## config.mk

```make
export PLATFORM = ihp-sg13g2
export DESIGN_NAME = mc_controller_flat
export DESIGN_NICKNAME = d
export VERILOG_FILES = /design/src/rtl/mc_controller_if.sv /design/src/rtl/mc_controller.sv /design/src/flat_wrapper.sv
export SDC_FILE = /design/constraint.sdc
export NUM_CORES = 1
export LEC_CHECK = 0
export ABC_AREA = 1
export BUFFER_PORTS_ARGS = -buffer_cell sg13g2_buf_2
export CORE_MARGIN = 20
export CORE_UTILIZATION = 44
export DETAILED_ROUTE_END_ITERATION = 8
export GPL_ROUTABILITY_DRIVEN = 0
export PLACE_DENSITY = 0.91
export SLEW_MARGIN = 30
export SYNTH_ARGS = -nofsm -noshare
export SYNTH_HDL_FRONTEND = slang
export SYNTH_SLANG_ARGS = --single-unit
```

## constraint.sdc

```tcl
create_clock -name clk -period 1.73 [get_ports clk]
set_input_delay 0 -clock clk [delete_from_list [all_inputs] [get_ports clk]]
set_output_delay 0 -clock clk [all_outputs]
set_load 0.05 [all_outputs]
```

## src/rtl/mc_controller_if.sv

```systemverilog
// mc_controller_if: control bundle between the multicycle controller and
// its datapath/UART. master = controller side, slave = datapath side.
interface mc_controller_if;
    logic [6:0]  op;
    logic [2:0]  funct3;
    logic [6:0]  funct7;
    logic        zero;
    logic        pcen;
    logic        irwrite;
    logic        regwrite;
    logic        pcbufwrite;
    logic        iord;
    logic        memwrite;
    logic [1:0]  alusrca;
    logic [1:0]  alusrcb;
    logic [2:0]  regsrc;
    logic [1:0]  pcsrc;
    logic [4:0]  alucontrol;
    logic        rx_valid;
    logic        rx_ready;
    logic        tx_valid;
    logic        tx_ready;
    logic        halted;
    logic [31:0] cycle_cnt;
    logic [31:0] instret_cnt;

    modport master (
        input  op, funct3, funct7, zero, rx_valid, tx_ready,
        output pcen, irwrite, regwrite, pcbufwrite, iord, memwrite,
        output alusrca, alusrcb, regsrc, pcsrc, alucontrol,
        output rx_ready, tx_valid, halted, cycle_cnt, instret_cnt
    );

    modport slave (
        output op, funct3, funct7, zero, rx_valid, tx_ready,
        input  pcen, irwrite, regwrite, pcbufwrite, iord, memwrite,
        input  alusrca, alusrcb, regsrc, pcsrc, alucontrol,
        input  rx_ready, tx_valid, halted, cycle_cnt, instret_cnt
    );
endinterface

```

## src/rtl/mc_controller.sv

```systemverilog
// mc_controller: Moore FSM for the multicycle RV32I datapath with UART IN/OUT.
// Define CTRL_PERF_EN to build the cycle/instret performance counters.
module mc_controller (
    input logic             clk,
    input logic             rstn,
    mc_controller_if.master bus
);
    localparam logic [6:0] OP_LUI    = 7'b0110111;
    localparam logic [6:0] OP_AUIPC  = 7'b0010111;
    localparam logic [6:0] OP_OP     = 7'b0110011;
    localparam logic [6:0] OP_OPIMM  = 7'b0010011;
    localparam logic [6:0] OP_LOAD   = 7'b0000011;
    localparam logic [6:0] OP_STORE  = 7'b0100011;
    localparam logic [6:0] OP_BRANCH = 7'b1100011;
    localparam logic [6:0] OP_JAL    = 7'b1101111;
    localparam logic [6:0] OP_JALR   = 7'b1100111;
    localparam logic [6:0] OP_IN     = 7'b0001011;
    localparam logic [6:0] OP_OUT    = 7'b0101011;

    localparam logic [4:0] ALU_ADD  = 5'd0;
    localparam logic [4:0] ALU_SUB  = 5'd1;
    localparam logic [4:0] ALU_SLL  = 5'd2;
    localparam logic [4:0] ALU_SLT  = 5'd3;
    localparam logic [4:0] ALU_SLTU = 5'd4;
    localparam logic [4:0] ALU_XOR  = 5'd5;
    localparam logic [4:0] ALU_SRL  = 5'd6;
    localparam logic [4:0] ALU_SRA  = 5'd7;
    localparam logic [4:0] ALU_OR   = 5'd8;
    localparam logic [4:0] ALU_AND  = 5'd9;

    typedef enum logic [4:0] {
        S_FETCH, S_DECODE, S_LUIWB, S_AUIPC, S_EXR, S_EXI,
        S_ALUWB, S_MEMADR, S_MEMRD, S_MEMWB, S_MEMWR, S_BR,
        S_JAL, S_JALR, S_INW, S_OUTW, S_HALT
    } state_t;

    state_t     state, next;
    logic       pcen_r, irwrite_r, regwrite_r, pcbufwrite_r;
    logic       memwrite_r, rx_ready_r, tx_valid_r;
    logic       taken, bad_br;
    logic [4:0] alu_r_op, alu_i_op, alu_b_op;

    function automatic logic [4:0] alu_dec(input logic [2:0] f3, input logic alt);
        logic [4:0] r;
        unique case (f3)
            3'b000:  r = alt ? ALU_SUB : ALU_ADD;
            3'b001:  r = ALU_SLL;
            3'b010:  r = ALU_SLT;
            3'b011:  r = ALU_SLTU;
            3'b100:  r = ALU_XOR;
            3'b101:  r = alt ? ALU_SRA : ALU_SRL;
            3'b110:  r = ALU_OR;
            default: r = ALU_AND;
        endcase
        return r;
    endfunction

    // ALU function and branch outcome decoded from the held instruction fields
    always_comb begin
        alu_r_op = alu_dec(bus.funct3, bus.funct7[5]);
        alu_i_op = alu_dec(bus.funct3, bus.funct7[5] && (bus.funct3 == 3'b101));
        alu_b_op = bus.funct3[2] ? (bus.funct3[1] ? ALU_SLTU : ALU_SLT) : ALU_SUB;
        bad_br   = (bus.funct3[2:1] == 2'b01);
        taken    = ((bus.funct3 == 3'b000) || (bus.funct3 == 3'b101) ||
                    (bus.funct3 == 3'b111)) ? bus.zero : !bus.zero;
    end

    // state register; reset aborts any instruction in flight
    always_ff @(posedge clk or negedge rstn) begin
        if (!rstn) state <= S_FETCH;
        else       state <= next;
    end

    // next-state and per-state control decode
    always_comb begin
        next           = state;
        pcen_r         = 1'b0;
        irwrite_r      = 1'b0;
        regwrite_r     = 1'b0;
        pcbufwrite_r   = 1'b0;
        memwrite_r     = 1'b0;
        rx_ready_r     = 1'b0;
        tx_valid_r     = 1'b0;
        bus.iord       = 1'b0;
        bus.alusrca    = 2'd0;
        bus.alusrcb    = 2'd0;
        bus.regsrc     = 3'd0;
        bus.pcsrc      = 2'd0;
        bus.alucontrol = ALU_ADD;
        unique case (state)
            S_FETCH: begin
                irwrite_r    = 1'b1;
                pcbufwrite_r = 1'b1;
                pcen_r       = 1'b1;
                bus.alusrcb  = 2'd1;
                next         = S_DECODE;
            end
            S_DECODE: begin
                bus.alusrca = 2'd1;
                bus.alusrcb = 2'd2;
                unique case (1'b1)
                    (bus.op == OP_LUI):    next = S_LUIWB;
                    (bus.op == OP_AUIPC):  next = S_AUIPC;
                    (bus.op == OP_OP):     next = S_EXR;
                    (bus.op == OP_OPIMM):  next = S_EXI;
                    (bus.op == OP_LOAD):   next = S_MEMADR;
                    (bus.op == OP_STORE):  next = S_MEMADR;
                    (bus.op == OP_BRANCH): next = S_BR;
                    (bus.op == OP_JAL):    next = S_JAL;
                    (bus.op == OP_JALR):   next = S_JALR;
                    (bus.op == OP_IN):     next = S_INW;
                    (bus.op == OP_OUT):    next = S_OUTW;
                    default:               next = S_HALT;
                endcase
            end
            S_LUIWB: begin
                bus.regsrc = 3'd2;
                regwrite_r = 1'b1;
                next       = S_FETCH;
            end
            S_AUIPC: begin
                bus.alusrca = 2'd1;
                bus.alusrcb = 2'd2;
                next        = S_ALUWB;
            end
            S_EXR: begin
                bus.alusrca    = 2'd2;
                bus.alucontrol = alu_r_op;
                next           = S_ALUWB;
            end
            S_EXI: begin
                bus.alusrca    = 2'd2;
                bus.alusrcb    = 2'd2;
                bus.alucontrol = alu_i_op;
                next           = S_ALUWB;
            end
            S_ALUWB: begin
                regwrite_r = 1'b1;
                next       = S_FETCH;
            end
            S_MEMADR: begin
                bus.alusrca = 2'd2;
                bus.alusrcb = 2'd2;
                next        = (bus.op == OP_STORE) ? S_MEMWR : S_MEMRD;
            end
            S_MEMRD: begin
                bus.iord = 1'b1;
                next     = S_MEMWB;
            end
            // address held so the data register sees a stable read word
            S_MEMWB: begin
                bus.iord   = 1'b1;
                bus.regsrc = 3'd1;
                regwrite_r = 1'b1;
                next       = S_FETCH;
            end
            S_MEMWR: begin
                bus.iord   = 1'b1;
                memwrite_r = 1'b1;
                next       = S_FETCH;
            end
            S_BR: begin
                bus.alusrca    = 2'd2;
                bus.alucontrol = alu_b_op;
                bus.pcsrc      = 2'd1;
                pcen_r         = taken && !bad_br;
                next           = bad_br ? S_HALT : S_FETCH;
            end
            S_JAL: begin
                bus.regsrc = 3'd3;
                regwrite_r = 1'b1;
                bus.pcsrc  = 2'd1;
                pcen_r     = 1'b1;
                next       = S_FETCH;
            end
            S_JALR: begin
                bus.alusrca = 2'd2;
                bus.alusrcb = 2'd2;
                bus.pcsrc   = 2'd2;
                pcen_r      = 1'b1;
                bus.regsrc  = 3'd3;
                regwrite_r  = 1'b1;
                next        = S_FETCH;
            end
            S_INW: begin
                bus.regsrc = 3'd4;
                rx_ready_r = 1'b1;
                regwrite_r = bus.rx_valid;
                next       = bus.rx_valid ? S_FETCH : S_INW;
            end
            S_OUTW: begin
                tx_valid_r = 1'b1;
                next       = bus.tx_ready ? S_FETCH : S_OUTW;
            end
            default: next = S_HALT;
        endcase
    end

    assign bus.pcen       = pcen_r & rstn;
    assign bus.irwrite    = irwrite_r & rstn;
    assign bus.regwrite   = regwrite_r & rstn;
    assign bus.pcbufwrite = pcbufwrite_r & rstn;
    assign bus.memwrite   = memwrite_r & rstn;
    assign bus.rx_ready   = rx_ready_r & rstn;
    assign bus.tx_valid   = tx_valid_r & rstn;
    assign bus.halted     = (state == S_HALT);

`ifdef CTRL_PERF_EN
    logic [31:0] cyc_q, ret_q;

    // free-running cycle count and retired-instruction count
    always_ff @(posedge clk or negedge rstn) begin
        if (!rstn) begin
            cyc_q <= 32'd0;
            ret_q <= 32'd0;
        end else begin
            cyc_q <= cyc_q + 32'd1;
            if (next == S_FETCH) ret_q <= ret_q + 32'd1;
        end
    end

    assign bus.cycle_cnt   = cyc_q;
    assign bus.instret_cnt = ret_q;
`else
    assign bus.cycle_cnt   = 32'd0;
    assign bus.instret_cnt = 32'd0;
`endif
endmodule

```

## src/flat_wrapper.sv

```systemverilog
// flat-port wrapper written by rule: the top's interface ports become plain ports
module mc_controller_flat 
  (clk, rstn, bus_op, bus_funct3, bus_funct7, bus_zero, bus_rx_valid, bus_tx_ready, bus_pcen, bus_irwrite, bus_regwrite, bus_pcbufwrite, bus_iord, bus_memwrite, bus_alusrca, bus_alusrcb, bus_regsrc, bus_pcsrc, bus_alucontrol, bus_rx_ready, bus_tx_valid, bus_halted, bus_cycle_cnt, bus_instret_cnt);
  mc_controller_if bus_i ();
  input logic clk;
  input logic rstn;
  input wire logic [$bits(bus_i.op)-1:0] bus_op;
  input wire logic [$bits(bus_i.funct3)-1:0] bus_funct3;
  input wire logic [$bits(bus_i.funct7)-1:0] bus_funct7;
  input wire logic [$bits(bus_i.zero)-1:0] bus_zero;
  input wire logic [$bits(bus_i.rx_valid)-1:0] bus_rx_valid;
  input wire logic [$bits(bus_i.tx_ready)-1:0] bus_tx_ready;
  output wire logic [$bits(bus_i.pcen)-1:0] bus_pcen;
  output wire logic [$bits(bus_i.irwrite)-1:0] bus_irwrite;
  output wire logic [$bits(bus_i.regwrite)-1:0] bus_regwrite;
  output wire logic [$bits(bus_i.pcbufwrite)-1:0] bus_pcbufwrite;
  output wire logic [$bits(bus_i.iord)-1:0] bus_iord;
  output wire logic [$bits(bus_i.memwrite)-1:0] bus_memwrite;
  output wire logic [$bits(bus_i.alusrca)-1:0] bus_alusrca;
  output wire logic [$bits(bus_i.alusrcb)-1:0] bus_alusrcb;
  output wire logic [$bits(bus_i.regsrc)-1:0] bus_regsrc;
  output wire logic [$bits(bus_i.pcsrc)-1:0] bus_pcsrc;
  output wire logic [$bits(bus_i.alucontrol)-1:0] bus_alucontrol;
  output wire logic [$bits(bus_i.rx_ready)-1:0] bus_rx_ready;
  output wire logic [$bits(bus_i.tx_valid)-1:0] bus_tx_valid;
  output wire logic [$bits(bus_i.halted)-1:0] bus_halted;
  output wire logic [$bits(bus_i.cycle_cnt)-1:0] bus_cycle_cnt;
  output wire logic [$bits(bus_i.instret_cnt)-1:0] bus_instret_cnt;
  assign bus_i.op = bus_op;
  assign bus_i.funct3 = bus_funct3;
  assign bus_i.funct7 = bus_funct7;
  assign bus_i.zero = bus_zero;
  assign bus_i.rx_valid = bus_rx_valid;
  assign bus_i.tx_ready = bus_tx_ready;
  assign bus_pcen = bus_i.pcen;
  assign bus_irwrite = bus_i.irwrite;
  assign bus_regwrite = bus_i.regwrite;
  assign bus_pcbufwrite = bus_i.pcbufwrite;
  assign bus_iord = bus_i.iord;
  assign bus_memwrite = bus_i.memwrite;
  assign bus_alusrca = bus_i.alusrca;
  assign bus_alusrcb = bus_i.alusrcb;
  assign bus_regsrc = bus_i.regsrc;
  assign bus_pcsrc = bus_i.pcsrc;
  assign bus_alucontrol = bus_i.alucontrol;
  assign bus_rx_ready = bus_i.rx_ready;
  assign bus_tx_valid = bus_i.tx_valid;
  assign bus_halted = bus_i.halted;
  assign bus_cycle_cnt = bus_i.cycle_cnt;
  assign bus_instret_cnt = bus_i.instret_cnt;
  mc_controller u_core (.clk(clk), .rstn(rstn), .bus(bus_i));
endmodule
```

# Yosys cells after proc, flatten, opt, wreduce, memory -nomap -nowiden
# Cells that the tools add are included.
[totals]
regBits = 5
rom_bits = 0
latchBits = 0
memories = 0
out_inout_bits = 87
ramBits = 0
[op_classes]
multipliers = 0
n_lt_le_gt_ge = 0
bitwise_logic = 6
reduce_logical = 19
div_mod_pow = 0
n_shift = 0
n_mux = 27
addsub = 0
n_eq_ne = 35
[ops]
columns = ["operator", "count"]
rows = [
  ["$pmux 5 s7", 2],
  ["$pmux 5 s10", 1],
  ["$pmux 5 s9", 1],
  ["$eq 5x4->1 const B", 8],
  ["$eq 7x6->1 const B", 4],
  ["$eq 7x7->1 const B", 3],
  ["$eq 5x3->1 const B", 4],
  ["$pmux 5 s3", 1],
  ["$reduce_or 5->1", 3],
  ["$eq 7x5->1 const B", 2],
  ["$eq 3x3->1 const B", 4],
  ["$pmux 2 s2", 3],
  ["$pmux 3 s4", 1],
  ["$eq 5x2->1 const B", 2],
  ["$mux 1", 10],
  ["$mux 5", 2],
  ["$reduce_or 3->1", 3],
  ["$mux 4", 2],
  ["$reduce_or 2->1", 4],
  ["$eq 7x2->1 const B", 1],
  ["$eq 7x4->1 const B", 1],
  ["$and 1x1->1", 6],
  ["$eq 3x2->1 const B", 2],
  ["$reduce_or 6->1", 1],
  ["other kinds (12)", 16],
]

# Depth between registers and ports, before layout
# Gate-level depths: netlist of the first run.
[depth]
word_depth = 7
ltp_mapped = 9

# Least setup slack after synthesis of the first run
# No wires, ideal clock.
[synth_timing]
path_kind = "reg2out"
from = "reg u_core.state[4]"
to = "out bus_pcbufwrite"
arrival_time_ps = 1300
setup_slack_ps = 430
path_stages_with_launch = 5
cell_sequence = "dfrbpq_1 > nor3_2 > inv_2 > nor3_1 > buf_1"
[synth_between]
elab_chain_len = 3
[synth_lines]
columns = ["element", "line", "rtl"]
rows = [
  ["start: declaration", "mc_controller.sv:37", "state_t state, next;"],
  ["start signal: assignment", "mc_controller.sv:71", "else state <= next;"],
  ["$logic_not 5->1", "n/a", ""],
  ["$mux 1", "n/a", ""],
  ["$and 1x1->1", "n/a", ""],
  ["end: declaration", "flat_wrapper.sv:16", "output wire logic [$bits(bus_i.pcbufwrite)-1:0] bus_pcbufwrite;"],
]
# Every way passes these cells.

# Worst setup path after layout of the first run
[layout_timing]
from = "reg u_core.state[4]"
to = "out bus_pcen"
[layout_between]
elab_chain_len = 4
elab_cells_between_ends = 7
classes_between = "eq/ne: 3; mux: 1; bitwise: 1; reduce/logical: 2"
[layout_lines]
columns = ["element", "line", "rtl"]
rows = [
  ["$eq 5x4->1 / $logic_not 5->1 (equally long branches)", "mc_controller.sv:90", "unique case (state)"],
  ["$reduce_or 3->1 (no source line)", "n/a", ""],
  ["$pmux 1 s2 (*)", "mc_controller.sv:90", ""],
  ["$and 1x1->1 (*)", "mc_controller.sv:199", "assign bus.pcen = pcen_r & rstn;"],
  ["end: declaration", "flat_wrapper.sv:13", "output wire logic [$bits(bus_i.pcen)-1:0] bus_pcen;"],
]
# Mark *: on every way between the ends. The rest lies on a longest branch, timed or not.

==> results of run 1 <==
==> power by group through the flow <==
stage | combinational, uW | clock (uW) | sequential (uW)
after global placement | 197 | 0 | 161
final | 206 | 64.5 | 159
after global routing | 219 | 70.7 | 160
after detailed placement | 198 | 0 | 161
after CTS | 198 | 64.8 | 159
after floorplan | 201 | 0 | 161
==> metal layers <==
| metal | GRT usage | vias to the layer above |
|---|---|---|
| Metal1 | - | 605 |
| Metal3 | 0.09570 | 11 |
| Metal2 | 0.1607 | 479 |
| Metal5 | 0 | - |
| Metal4 | 0 | 0 |
==> layout make-up <==
type	count	area share
Sequential cell	5	0.1107
Multi-Input combinational cell	114	0.4410
Clock inverter	1	0.002459
Clock buffer	3	0.01230
Inverter	25	0.06885
Timing Repair Buffer	37	0.1516
Tie cell	65	0.2131
==> critical path: cells and delay by family (launching register included) <==
family                 cells  cell delay (ps)
AND/OR/NAND/NOR            4              400
buffers and inverters      3              280
flip-flops                 1              260
AO/OA/AOI/OAI              1               80
==> kinds of logic after synthesis <==
family | after synthesis | share of synthesized area
flip-flops | 5 | 0.1317
AO/OA/AOI/OAI | 18 | 0.09557
XOR/XNOR | 1 | 0.007805
buffers and inverters | 91 | 0.3395
AND/OR/NAND/NOR | 95 | 0.4215
other | 1 | 0.003903
==> per-stage QoR <==
step | total power, uW | utilization | worst slack (ps)
after CTS | 422.0 | 0.5648 | 569.7
after detailed placement | 358.7 | 0.5565 | 738.5
after global routing | 449.2 | 0.5648 | 449.6
after global placement | 357.8 | 0.5565 | 755.6
after floorplan | 362.0 | - | 430.0
final | 429.8 | 0.5648 | 566.3
==> how the worst max path moves through the flow <==
stage	from	end	slack, ps	depth (start not counted)
floorplan	u_core.state[4]$_DFF_PN0_	bus_pcbufwrite	430	4
global placement	u_core.state[0]$_DFF_PN0_	bus_alucontrol[2]	760	7
finish	u_core.state[4]$_DFF_PN0_	bus_pcen	570	8
detailed placement	u_core.state[4]$_DFF_PN0_	bus_pcen	740	8
global route	u_core.state[0]$_DFF_PN0_	bus_alucontrol[1]	450	7
CTS	u_core.state[4]$_DFF_PN0_	bus_pcen	570	8
==> placed cells by master (no fill, tap or decap) <==
cell type	Yosys	layout
a21oi_1	3	3
a21oi_2	1	1
a221oi_1	1	1
a22oi_1	2	2
and2_1	1	1
buf_2	0	40
dfrbpq_1	5	5
inv_1	20	21
inv_2	3	3
inv_4	2	2
nand2_1	41	41
nand2_2	3	3
nand2b_1	3	3
nand3_1	9	9
nand3b_1	1	1
nor2_1	22	22
nor2_2	2	2
nor2b_1	1	1
nor3_1	8	8
nor3_2	3	3
nor4_1	1	1
o21ai_1	11	11
tielo	1	65
xor2_1	1	1
==> results.sh, run 1 <==
export IMPL_multiInputGateArea_um2=976.1
export IMPL_postLayoutCellArea_mm2=0.002214
export IMPL_regArea_um2=244.9
export IMPL_fin_hold_ws_ps=71.33
export IMPL_grt_pass1_vias=1109
export IMPL_area_growth_pct=19.02
export IMPL_via_per_inst=4.380
export IMPL_cts_root_buffer="buf_2"
export IMPL_p_leak_uw=0.1072
export IMPL_numCtsBuffers=3
export IMPL_antenna_cells=0
export IMPL_dp_cells=246
export IMPL_start_util=0.4745
export IMPL_reg2reg_slack_ps=750
export IMPL_synth_top_area_cell="buf_1"
export IMPL_grt_ovfl_total=0
export IMPL_synth_cell_type_count=24
export IMPL_synth_most_common_cell="buf_1"
export IMPL_finalSetupViolCount=0
export IMPL_htree_levels=1
export IMPL_clock_skew_ps=1.915
export IMPL_rr_worst_depth=7
export IMPL_fin_crit_sh=0.6727
export IMPL_hp_class="primary input to asynchronous set/reset pin"
export IMPL_drtIter0Drc=54
export IMPL_cts_resized=0
export IMPL_fp_row_count=16
export IMPL_yosys_warnings=1
export IMPL_die_area_mm2=0.01103
export IMPL_grt_usage=0.06195
export IMPL_power_share_combinational=0.479
export IMPL_critPathMaxStageDelay_ps=260
export IMPL_reg_top3="u_core.state: 5 flops"
export IMPL_cts_tree="built"
export IMPL_crit_path_end_kind="primary output"
export IMPL_clock_path_buffers=2
export IMPL_largest_reg_flops=5
export IMPL_regToRegStartpoint="u_core.state[4]$_DFF_PN0_"
export IMPL_path_cells="inv_4, nand3_1, inv_2, nand2_2, nor2_2, nand2_1, a21oi_1, buf_2"
export IMPL_crit_required_ps=1730
export IMPL_max_flop_register="u_core.state"
export IMPL_power_net_switching_uw=214.5
export IMPL_cts_hold_buffers=0
export IMPL_dpl_hpwl_um=4571
export IMPL_path_class="register to primary output"
export IMPL_max_freq_mhz=859.3
export IMPL_tns_ps=0
export IMPL_switching_share=0.4990
export IMPL_ys_seq_area_frac=0.1317
export IMPL_cts_clk_slew_worst_paths_ps=40
export IMPL_cellPowerDensity_mw_per_mm2=194.2
export IMPL_run_status="finished clean"
export IMPL_vias=1095
export IMPL_synthCells=211
export IMPL_cts_setup_buffers=0
export IMPL_irDropWorstVdd_v=0.003339
export IMPL_drtAntennaViolNets=0
export IMPL_max_slew_worst_pin_slew_ps=231.6
export IMPL_avgSynthCellArea_um2=8.814
export IMPL_synth_area_mm2=0.001860
export IMPL_crit_arrival_ps=1160
export IMPL_drv_slew=0
export IMPL_ys_top_cells_by_area="buf_1 26%, nand2_1 16%, dfrbpq_1 13%"
export IMPL_ys_flop_type="dfrbpq_1"
export IMPL_r2r_end="u_core.state[1]$_DFF_PN0_"
export IMPL_route_metal3_wl_um=2183
export IMPL_rsz0062_at_grt="no"
export IMPL_cap_violations=0
export IMPL_route_metal4_wl_um=15
export IMPL_synth_top_cell_area_share=0.2576
export IMPL_drv_fanout=0
export IMPL_ys_top_cells_by_count="66 x buf_1, 41 x nand2_1, 22 x nor2_1, 20 x inv_1, 11 x o21ai_1"
export IMPL_ioPinCount=109
export IMPL_dpl_instance_area_mm2=0.002181
export IMPL_cp_slowest_cell="dfrbpq_1"
export IMPL_yosys_register_bits=5
export IMPL_drive_gt1_frac=0.2160
export IMPL_p_seq_frac=0.371
export IMPL_nets=273
export IMPL_clock_latency_ps=150
export IMPL_hold_viol_final=0
export IMPL_fin_cells=250
export IMPL_cts_sinks=5
export IMPL_drt_drc_violations_left=0
export IMPL_avgRoutedWirePerCell_um=20.21
export IMPL_relSlewSlack=0.9076
export IMPL_critical_path_max_fanout=6
export IMPL_fin_crit_ps=1164
export IMPL_fillers=270
export IMPL_start_kind="register"
export IMPL_clkPwrFrac=0.150
export IMPL_antenna_found_initial=0
export IMPL_wl_metal2_um=2853
export IMPL_nWellTaps=0
export IMPL_numPortBuffers=37
export IMPL_core_area_mm2=0.003919
export IMPL_grt_max_degree=8
export IMPL_grt_pass1_wl_um=7336
export IMPL_firstDrtPassIters=4
export IMPL_die_w_um=105.0
export IMPL_top_layer="Metal4"
export IMPL_internal_power_uw=215.2
export IMPL_die_h_um=105.0
export IMPL_drt_wl_total_um=5052
No activity file was read; power rests on OpenSTA's default activity.
==> run 2, diff against run 1 <==
--- a/config.mk
+++ b/config.mk
@@ -5,13 +5,13 @@
 export SDC_FILE = /design/constraint.sdc
 export NUM_CORES = 1
 export LEC_CHECK = 0
-export ABC_AREA = 1
+export ABC_AREA = 0
 export BUFFER_PORTS_ARGS = -buffer_cell sg13g2_buf_2
 export CORE_MARGIN = 20
-export CORE_UTILIZATION = 44
+export CORE_UTILIZATION = 38
 export DETAILED_ROUTE_END_ITERATION = 8
 export GPL_ROUTABILITY_DRIVEN = 0
-export PLACE_DENSITY = 0.91
+export PLACE_DENSITY = 0.82
 export SLEW_MARGIN = 30
 export SYNTH_ARGS = -nofsm -noshare
 export SYNTH_HDL_FRONTEND = slang
==> constraint.sdc (replaced) <==
create_clock -name clk -period 0.9 [get_ports clk]
set_input_delay 0 -clock clk [delete_from_list [all_inputs] [get_ports clk]]
set_output_delay 0 -clock clk [all_outputs]
set_load 0.05 [all_outputs]
==> run 2 against run 1 <==
  * The flow now finishes with violations (negative setup slack)
  * Non-clock buffer count up 49
  * Count of clock-buffer cells in the layout did not move
  * Combinational power increased by 130%
  * Routed wire length grew 36%
  * Worst hold slack gained 24 ps
  * Critical endpoint is now bus_alucontrol[1]
  * Critical path type unchanged
  * Area after synthesis increased by 8.6%
  * Clock skew is essentially flat
  * Core utilization is 11 points higher
  * Sequential power is 94% higher
==> results.sh, run 2 <==
export IMPL_grt_use_metal4=0
export IMPL_power_share_combinational=0.483
export IMPL_critPathMaxStageDelay_ps=230
export IMPL_start_kind="register"
export IMPL_crit_arrival_ps=1040
export IMPL_grt_ovfl_total=0
export IMPL_power_uw=959.9
export IMPL_die_area_mm2=0.01275
export IMPL_synthSimpleGateAreaFrac=0.3711
export IMPL_synth_top_area_cell="buf_1"
export IMPL_crit_required_ps=900
export IMPL_grt_max_degree=9
export IMPL_max_slew_worst_pin_slew_ps=157.8
export IMPL_internal_power_uw=517.5
export IMPL_power_net_switching_uw=442.3
export IMPL_grt_pass1_wl_um=9230
export IMPL_irDropWorstVdd_v=0.01500
export IMPL_synth_cell_type_count=31
export IMPL_numPortBuffers=37
export IMPL_run_status="finished, violations left"
export IMPL_yosys_warnings=1
export IMPL_avgSynthCellArea_um2=9.948
export IMPL_regArea_um2=254.0
export IMPL_ys_flop_type="dfrbpq_1"
export IMPL_fin_ws_ps=-143.5
export IMPL_cap_violations=0
export IMPL_cts_root_buffer="buf_4"
export IMPL_drive_gt1_frac=0.3640
export IMPL_hold_viol_final=0
export IMPL_use_metal2=0.1802
export IMPL_max_flop_register="u_core.state"
export IMPL_clock_path_buffers=2
export IMPL_htree_levels=1
export IMPL_yosys_register_bits=5
export IMPL_critical_path_max_fanout=7
export IMPL_dpl_hpwl_um=5030
export IMPL_drv_fanout=0
export IMPL_cts_sinks=5
export IMPL_p_seq_frac=0.322
export IMPL_drtAntennaViolNets=0
export IMPL_synth_most_common_cell="buf_1"
export IMPL_cts_clk_slew_worst_paths_ps=30
export IMPL_synth_area_mm2=0.002019
export IMPL_nWellTaps=0
export IMPL_die_w_um=112.9
export IMPL_start_util=0.4095
export IMPL_metal3_usage=0.09684
export IMPL_reg_top3="u_core.state: 5 flops"
export IMPL_core_area_mm2=0.004932
export IMPL_cts_tree="built"
export IMPL_synthXorXnorAreaFrac=0.007189
export IMPL_path_buf_inv=1
export IMPL_fin_hold_ws_ps=94.93
export IMPL_via_per_inst=4.954
export IMPL_synthMuxAreaShare=0.03594
export IMPL_hp_class="primary input to register"
export IMPL_final_common_cell="tielo"
export IMPL_grt_usage=0.06655
export IMPL_firstDrtPassIters=4
export IMPL_antenna_found_initial=0
export IMPL_numCtsBuffers=3
export IMPL_cp_top_family="simple AND/OR/NAND/NOR gates"
export IMPL_relSlewSlack=0.9371
export IMPL_clock_skew_ps=2.053
export IMPL_fp_row_count=18
export IMPL_die_h_um=112.9
export IMPL_drt_wl_total_um=6888
export IMPL_ioPinCount=109
export IMPL_ys_top_cells_by_count="68 x buf_1, 13 x nor2_1, 13 x o21ai_1, 10 x nand2_1, 9 x nor3_1"
export IMPL_cts_hold_buffers=0
export IMPL_fin_crit_sh=1.159
export IMPL_area_growth_pct=64.42
export IMPL_nets=306
export IMPL_antenna_cells=0
export IMPL_synth_comb_area_leader="simple AND/OR/NAND/NOR gates"
export IMPL_synthCells=203
export IMPL_drv_slew=0
export IMPL_synth_compound_area_share=0.1526
export IMPL_p_leak_uw=0.1341
export IMPL_layout_common_cells="65 x tielo, 29 x buf_8, 28 x buf_1, 22 x buf_2, 13 x o21ai_1"
export IMPL_finalSetupViolCount=24
export IMPL_crit_path_end_kind="primary output"
export IMPL_multiInputGateArea_mm2=0.001312
export IMPL_avgRoutedWirePerCell_um=24.34
export IMPL_clkPwrFrac=0.195
export IMPL_largest_reg_flops=5
export IMPL_clock_latency_ps=160
export IMPL_violations="negative setup slack"
export IMPL_ys_seq_area_frac=0.1213
export IMPL_max_freq_mhz=958.3
export IMPL_drtIter0Drc=100
export IMPL_switching_share=0.4608
export IMPL_grt_pass1_vias=1326
export IMPL_synth_top_cell_area_share=0.2444
export IMPL_cp_slowest_cell="dfrbpq_2"
export IMPL_path_cells="nand2b_1, nor3_2, a22oi_1, o21ai_1, buf_4"
export IMPL_fillers=246
export IMPL_path_class="register to primary output"
export IMPL_rsz0062_at_grt="yes"
export IMPL_vias=1402
export IMPL_fin_crit_ps=1043
export IMPL_drt_drc_violations_left=0
export IMPL_ys_top_cells_by_area="buf_1 24%, dfrbpq_1 12%, o21ai_1 5.8%"
export IMPL_cellPowerDensity_mw_per_mm2=289.1
export IMPL_top_usage_layer="Metal2"
run 2: power by group through the flow:
stage | Sequential (uW) | Combinational (uW) | Clock, uW
6_report | 309 | 464 | 187
3_3_place_gp | 308 | 407 | 0
3_5_place_dp | 308 | 409 | 0
5_1_grt | 309 | 492 | 201
4_1_cts | 308 | 431 | 188
2_1_floorplan | 306 | 409 | 0
run 2: what timing repair did:
item,in CTS,in global routing
setup buffers,10,13
endpoints found under the setup margin,25,26
cloned,0,0
gates resized for setup,60,40
pin swaps,10,20
run 2: layer usage:
metal | share of wire | up-vias | routed length (um)
Metal1 | - | 720 | -
Metal2 | 0.57 | 634 | 3925
Metal3 | 0.40 | 48 | 2727
Metal4 | 0.034 | 0 | 235
Metal5 | 0 | - | 0
run 2: worst reg2reg max path: cells and delay by family, from the launching register on:
family                 cells  stage delay (ps)
AOI/OAI and AO/OA          2              280
DFF                        1              220
buffers and inverters      2              200
and+or+nand+nor            2              190
run 2: metrics by stage:
step | TNS [ps] | worst slack, ps | area (um2) | util | instances
floorplan | -1142 | -394.2 | 2622 | - | 267
global placement | -35.25 | -19.14 | 2537 | 0.5143 | 260
detailed placement | -49.94 | -14.80 | 2537 | 0.5143 | 260
CTS | -862.1 | -98.09 | 2979 | 0.6041 | 272
global route | -3032 | -204.0 | 3320 | 0.6733 | 283
finish | -1815 | -143.5 | 3320 | 0.6733 | 283
run 2: path summary, 6_finish.rpt:
path,start,end,slack (ps),depth (start not counted)
worst min-delay path,bus_op[5],u_core.state[0]$_DFF_PN0_,90,4
max in group asynchronous,rstn,u_core.state[4]$_DFF_PN0_,770,1
worst min register to register,u_core.state[4]$_DFF_PN0_,u_core.state[4]$_DFF_PN0_,360,2
min in group asynchronous,rstn,u_core.state[0]$_DFF_PN0_,100,1
worst max register to register,u_core.state[0]$_DFF_PN0_,u_core.state[1]$_DFF_PN0_,-120,6
worst max-delay path,u_core.state[0]$_DFF_PN0_,bus_alucontrol[1],-140,5
run 2: logic make-up (layout without fill, tap and decap cells):
family,after synthesis,after routing
AOI/OAI and AO/OA,31,31
xor gates and xnor gates,1,1
buffers and inverters,81,97
DFF,5,5
muxes,4,4
other,1,65
and+or+nand+nor,80,80
run 2: final cells by class:
| cell class | instances | share of cell area |
|---|---|---|
| clock inverters | 1 | 0.001639 |
| repair buffers | 86 | 0.3579 |
| clock buffers | 3 | 0.01311 |
| inverters | 7 | 0.01366 |
| tie cells | 65 | 0.1421 |
| multi-input cells | 116 | 0.3951 |
| flip-flops and latches | 5 | 0.07650 |
==> run 3, diff against run 2 <==
--- a/config.mk
+++ b/config.mk
@@ -7,8 +7,10 @@
 export LEC_CHECK = 0
 export ABC_AREA = 0
 export BUFFER_PORTS_ARGS = -buffer_cell sg13g2_buf_2
+export CELL_PAD_IN_SITES_DETAIL_PLACEMENT = 0
+export CELL_PAD_IN_SITES_GLOBAL_PLACEMENT = 2
 export CORE_MARGIN = 20
-export CORE_UTILIZATION = 38
+export CORE_UTILIZATION = 18
 export DETAILED_ROUTE_END_ITERATION = 8
 export GPL_ROUTABILITY_DRIVEN = 0
 export PLACE_DENSITY = 0.82
==> run 3 against run 2 <==
  * The run still ends with negative setup slack unresolved
  * Clock skew fell by 0.68 ps
  * Worst hold slack got worse by 43 ps
  * Global-route usage fell by 2.3 points
==> results.sh, run 3 (same netlist as run 2, synthesis figures left out) <==
export IMPL_path_cells="buf_2, buf_8, nor2_1, buf_1, nor4_2, buf_8"
export IMPL_area_growth_pct=69.45
export IMPL_grt_ovfl_total=0
export IMPL_hp_class="primary input to asynchronous set/reset pin"
export IMPL_drt_drc_violations_left=0
export IMPL_rr_worst_depth=7
export IMPL_dpl_instance_area_mm2=0.002605
export IMPL_rsz0062_at_grt="yes"
export IMPL_cp_top_family="buffers and inverters"
export IMPL_antenna_cells=0
export IMPL_largest_reg_flops=5
export IMPL_run_status="finished, violations left"
export IMPL_grt_pass1_wl_um=10180
export IMPL_numCtsBuffers=3
export IMPL_start_util=0.1874
export IMPL_final_common_cell="tielo"
export IMPL_layout_common_cells="65 x tielo, 32 x buf_1, 30 x buf_2, 30 x buf_8, 13 x o21ai_1"
export IMPL_grt_usage=0.04355
export IMPL_max_flop_register="u_core.state"
export IMPL_die_w_um=145.9
export IMPL_cp_slowest_cell="dfrbpq_2"
export IMPL_cts_tree="built"
export IMPL_power_share_combinational=0.488
export IMPL_path_buf_inv=4
export IMPL_power_net_switching_uw=446.6
export IMPL_fin_crit_ps=1004
export IMPL_tns_ps=-1246
export IMPL_crit_required_ps=900
export IMPL_finalSetupViolCount=23
export IMPL_drv_slew=0
export IMPL_irDropWorstVdd_v=0.001411
export IMPL_vias=1363
export IMPL_place_ws_ps=-34.33
export IMPL_grt_max_degree=9
export IMPL_critical_path_max_fanout=6
export IMPL_reg_top3="u_core.state: 5 flops"
export IMPL_ioPinCount=109
export IMPL_cellPowerDensity_mw_per_mm2=284.9
export IMPL_path_depth=6
export IMPL_violations="negative setup slack"
export IMPL_postLayoutCellArea_mm2=0.003422
export IMPL_avgRoutedWirePerCell_um=24.40
export IMPL_clock_latency_ps=160
export IMPL_cts_sinks=5
export IMPL_dpl_hpwl_um=5816
export IMPL_clock_skew_ps=1.368
export IMPL_fin_hold_ws_ps=51.64
export IMPL_fp_row_count=27
export IMPL_drtAntennaViolNets=0
export IMPL_internal_power_uw=527.8
export IMPL_start_kind="register"
export IMPL_cts_clk_slew_worst_paths_ps=30
export IMPL_hold_viol_final=0
export IMPL_nets=316
export IMPL_drtIter0Drc=36
export IMPL_max_freq_mhz=996.4
export IMPL_grt_pass1_vias=1382
export IMPL_nWellTaps=0
export IMPL_p_seq_frac=0.315
export IMPL_path_class="register to primary output"
export IMPL_drive_gt1_frac=0.3720
export IMPL_clkPwrFrac=0.197
export IMPL_firstDrtPassIters=4
export IMPL_cts_root_buffer="buf_4"
export IMPL_antenna_found_initial=0
export IMPL_die_h_um=145.9
export IMPL_fin_ws_ps=-103.6
export IMPL_crit_path_end_kind="primary output"
export IMPL_relSlewSlack=0.9232
export IMPL_numPortBuffers=37
export IMPL_critPathMaxStageDelay_ps=230
export IMPL_drv_fanout=0
export IMPL_cts_hold_buffers=0
export IMPL_crit_arrival_ps=1000
export IMPL_die_area_mm2=0.02129
export IMPL_clock_path_buffers=2
export IMPL_path_common_cell="buf_8"
export IMPL_p_leak_uw=0.4832
export IMPL_drt_wl_total_um=7149
export IMPL_max_slew_worst_pin_slew_ps=192.5
export IMPL_cap_violations=0
export IMPL_core_area_mm2=0.01078
export IMPL_switching_share=0.4581
export IMPL_via_per_inst=4.652
export IMPL_post_route_util=0.3175
export IMPL_fin_crit_sh=1.115
export IMPL_htree_levels=1
## run 3: cell count changes in the layout (fill, tap and decap cells not counted), sizes merged
cell / change
buf: +10
## run 3: power groups by stage
stage,Combinational (uW),Sequential [uW],Clock [uW]
4_1_cts,454,307,192
2_1_floorplan,409,306,0
5_1_grt,503,307,204
3_5_place_dp,419,308,0
6_report,476,307,192
3_3_place_gp,421,307,0
## run 3: routing by layer
| layer | vias up | track usage | wire, um |
|---|---|---|---|
| Metal1 | 732 | - | - |
| Metal2 | 609 | 0.1182 | 4116 |
| Metal3 | 22 | 0.06301 | 2915 |
| Metal4 | 0 | 0 | 118 |
| Metal5 | - | 0 | 0 |
## run 3: worst paths after layout
kind,from,end,slack [ps]
hold / removal,rstn,u_core.state[0]$_DFF_PN0_,50
setup / recovery,u_core.state[3]$_DFF_PN0_,bus_regwrite,-100
hold reg to reg,u_core.state[4]$_DFF_PN0_,u_core.state[3]$_DFF_PN0_,480
max in group asynchronous,rstn,u_core.state[3]$_DFF_PN0_,630
setup reg to reg,u_core.state[1]$_DFF_PN0_,u_core.state[1]$_DFF_PN0_,-80
min in group clk,bus_op[4],u_core.state[3]$_DFF_PN0_,110
## run 3: area by class of cell
type / instances / area (um2)
timing repair buffer: 96 / 1301
multi-input combinational: 116 / 1303
inverter: 7 / 43.55
clock buffer: 3 / 43.55
tie: 65 / 471.7
clock inverter: 1 / 5.443
fill: 749 / 7356
sequential: 5 / 254.0
## run 3: per-stage QoR
step / std cells / total power (uW)
3_5_place_dp: 269 / 727.0
3_3_place_gp: 269 / 728.0
5_1_grt: 293 / 1015
2_1_floorplan: 267 / 715.8
6_report: 293 / 974.9
4_1_cts: 284 / 952.6
## run 3: what timing repair did
item                       CTS  global route
pin swaps                   20            15
setup buffers               13            11
resized for setup           80            22
setup endpoints to repair   26            26
hold endpoints to repair     0             0
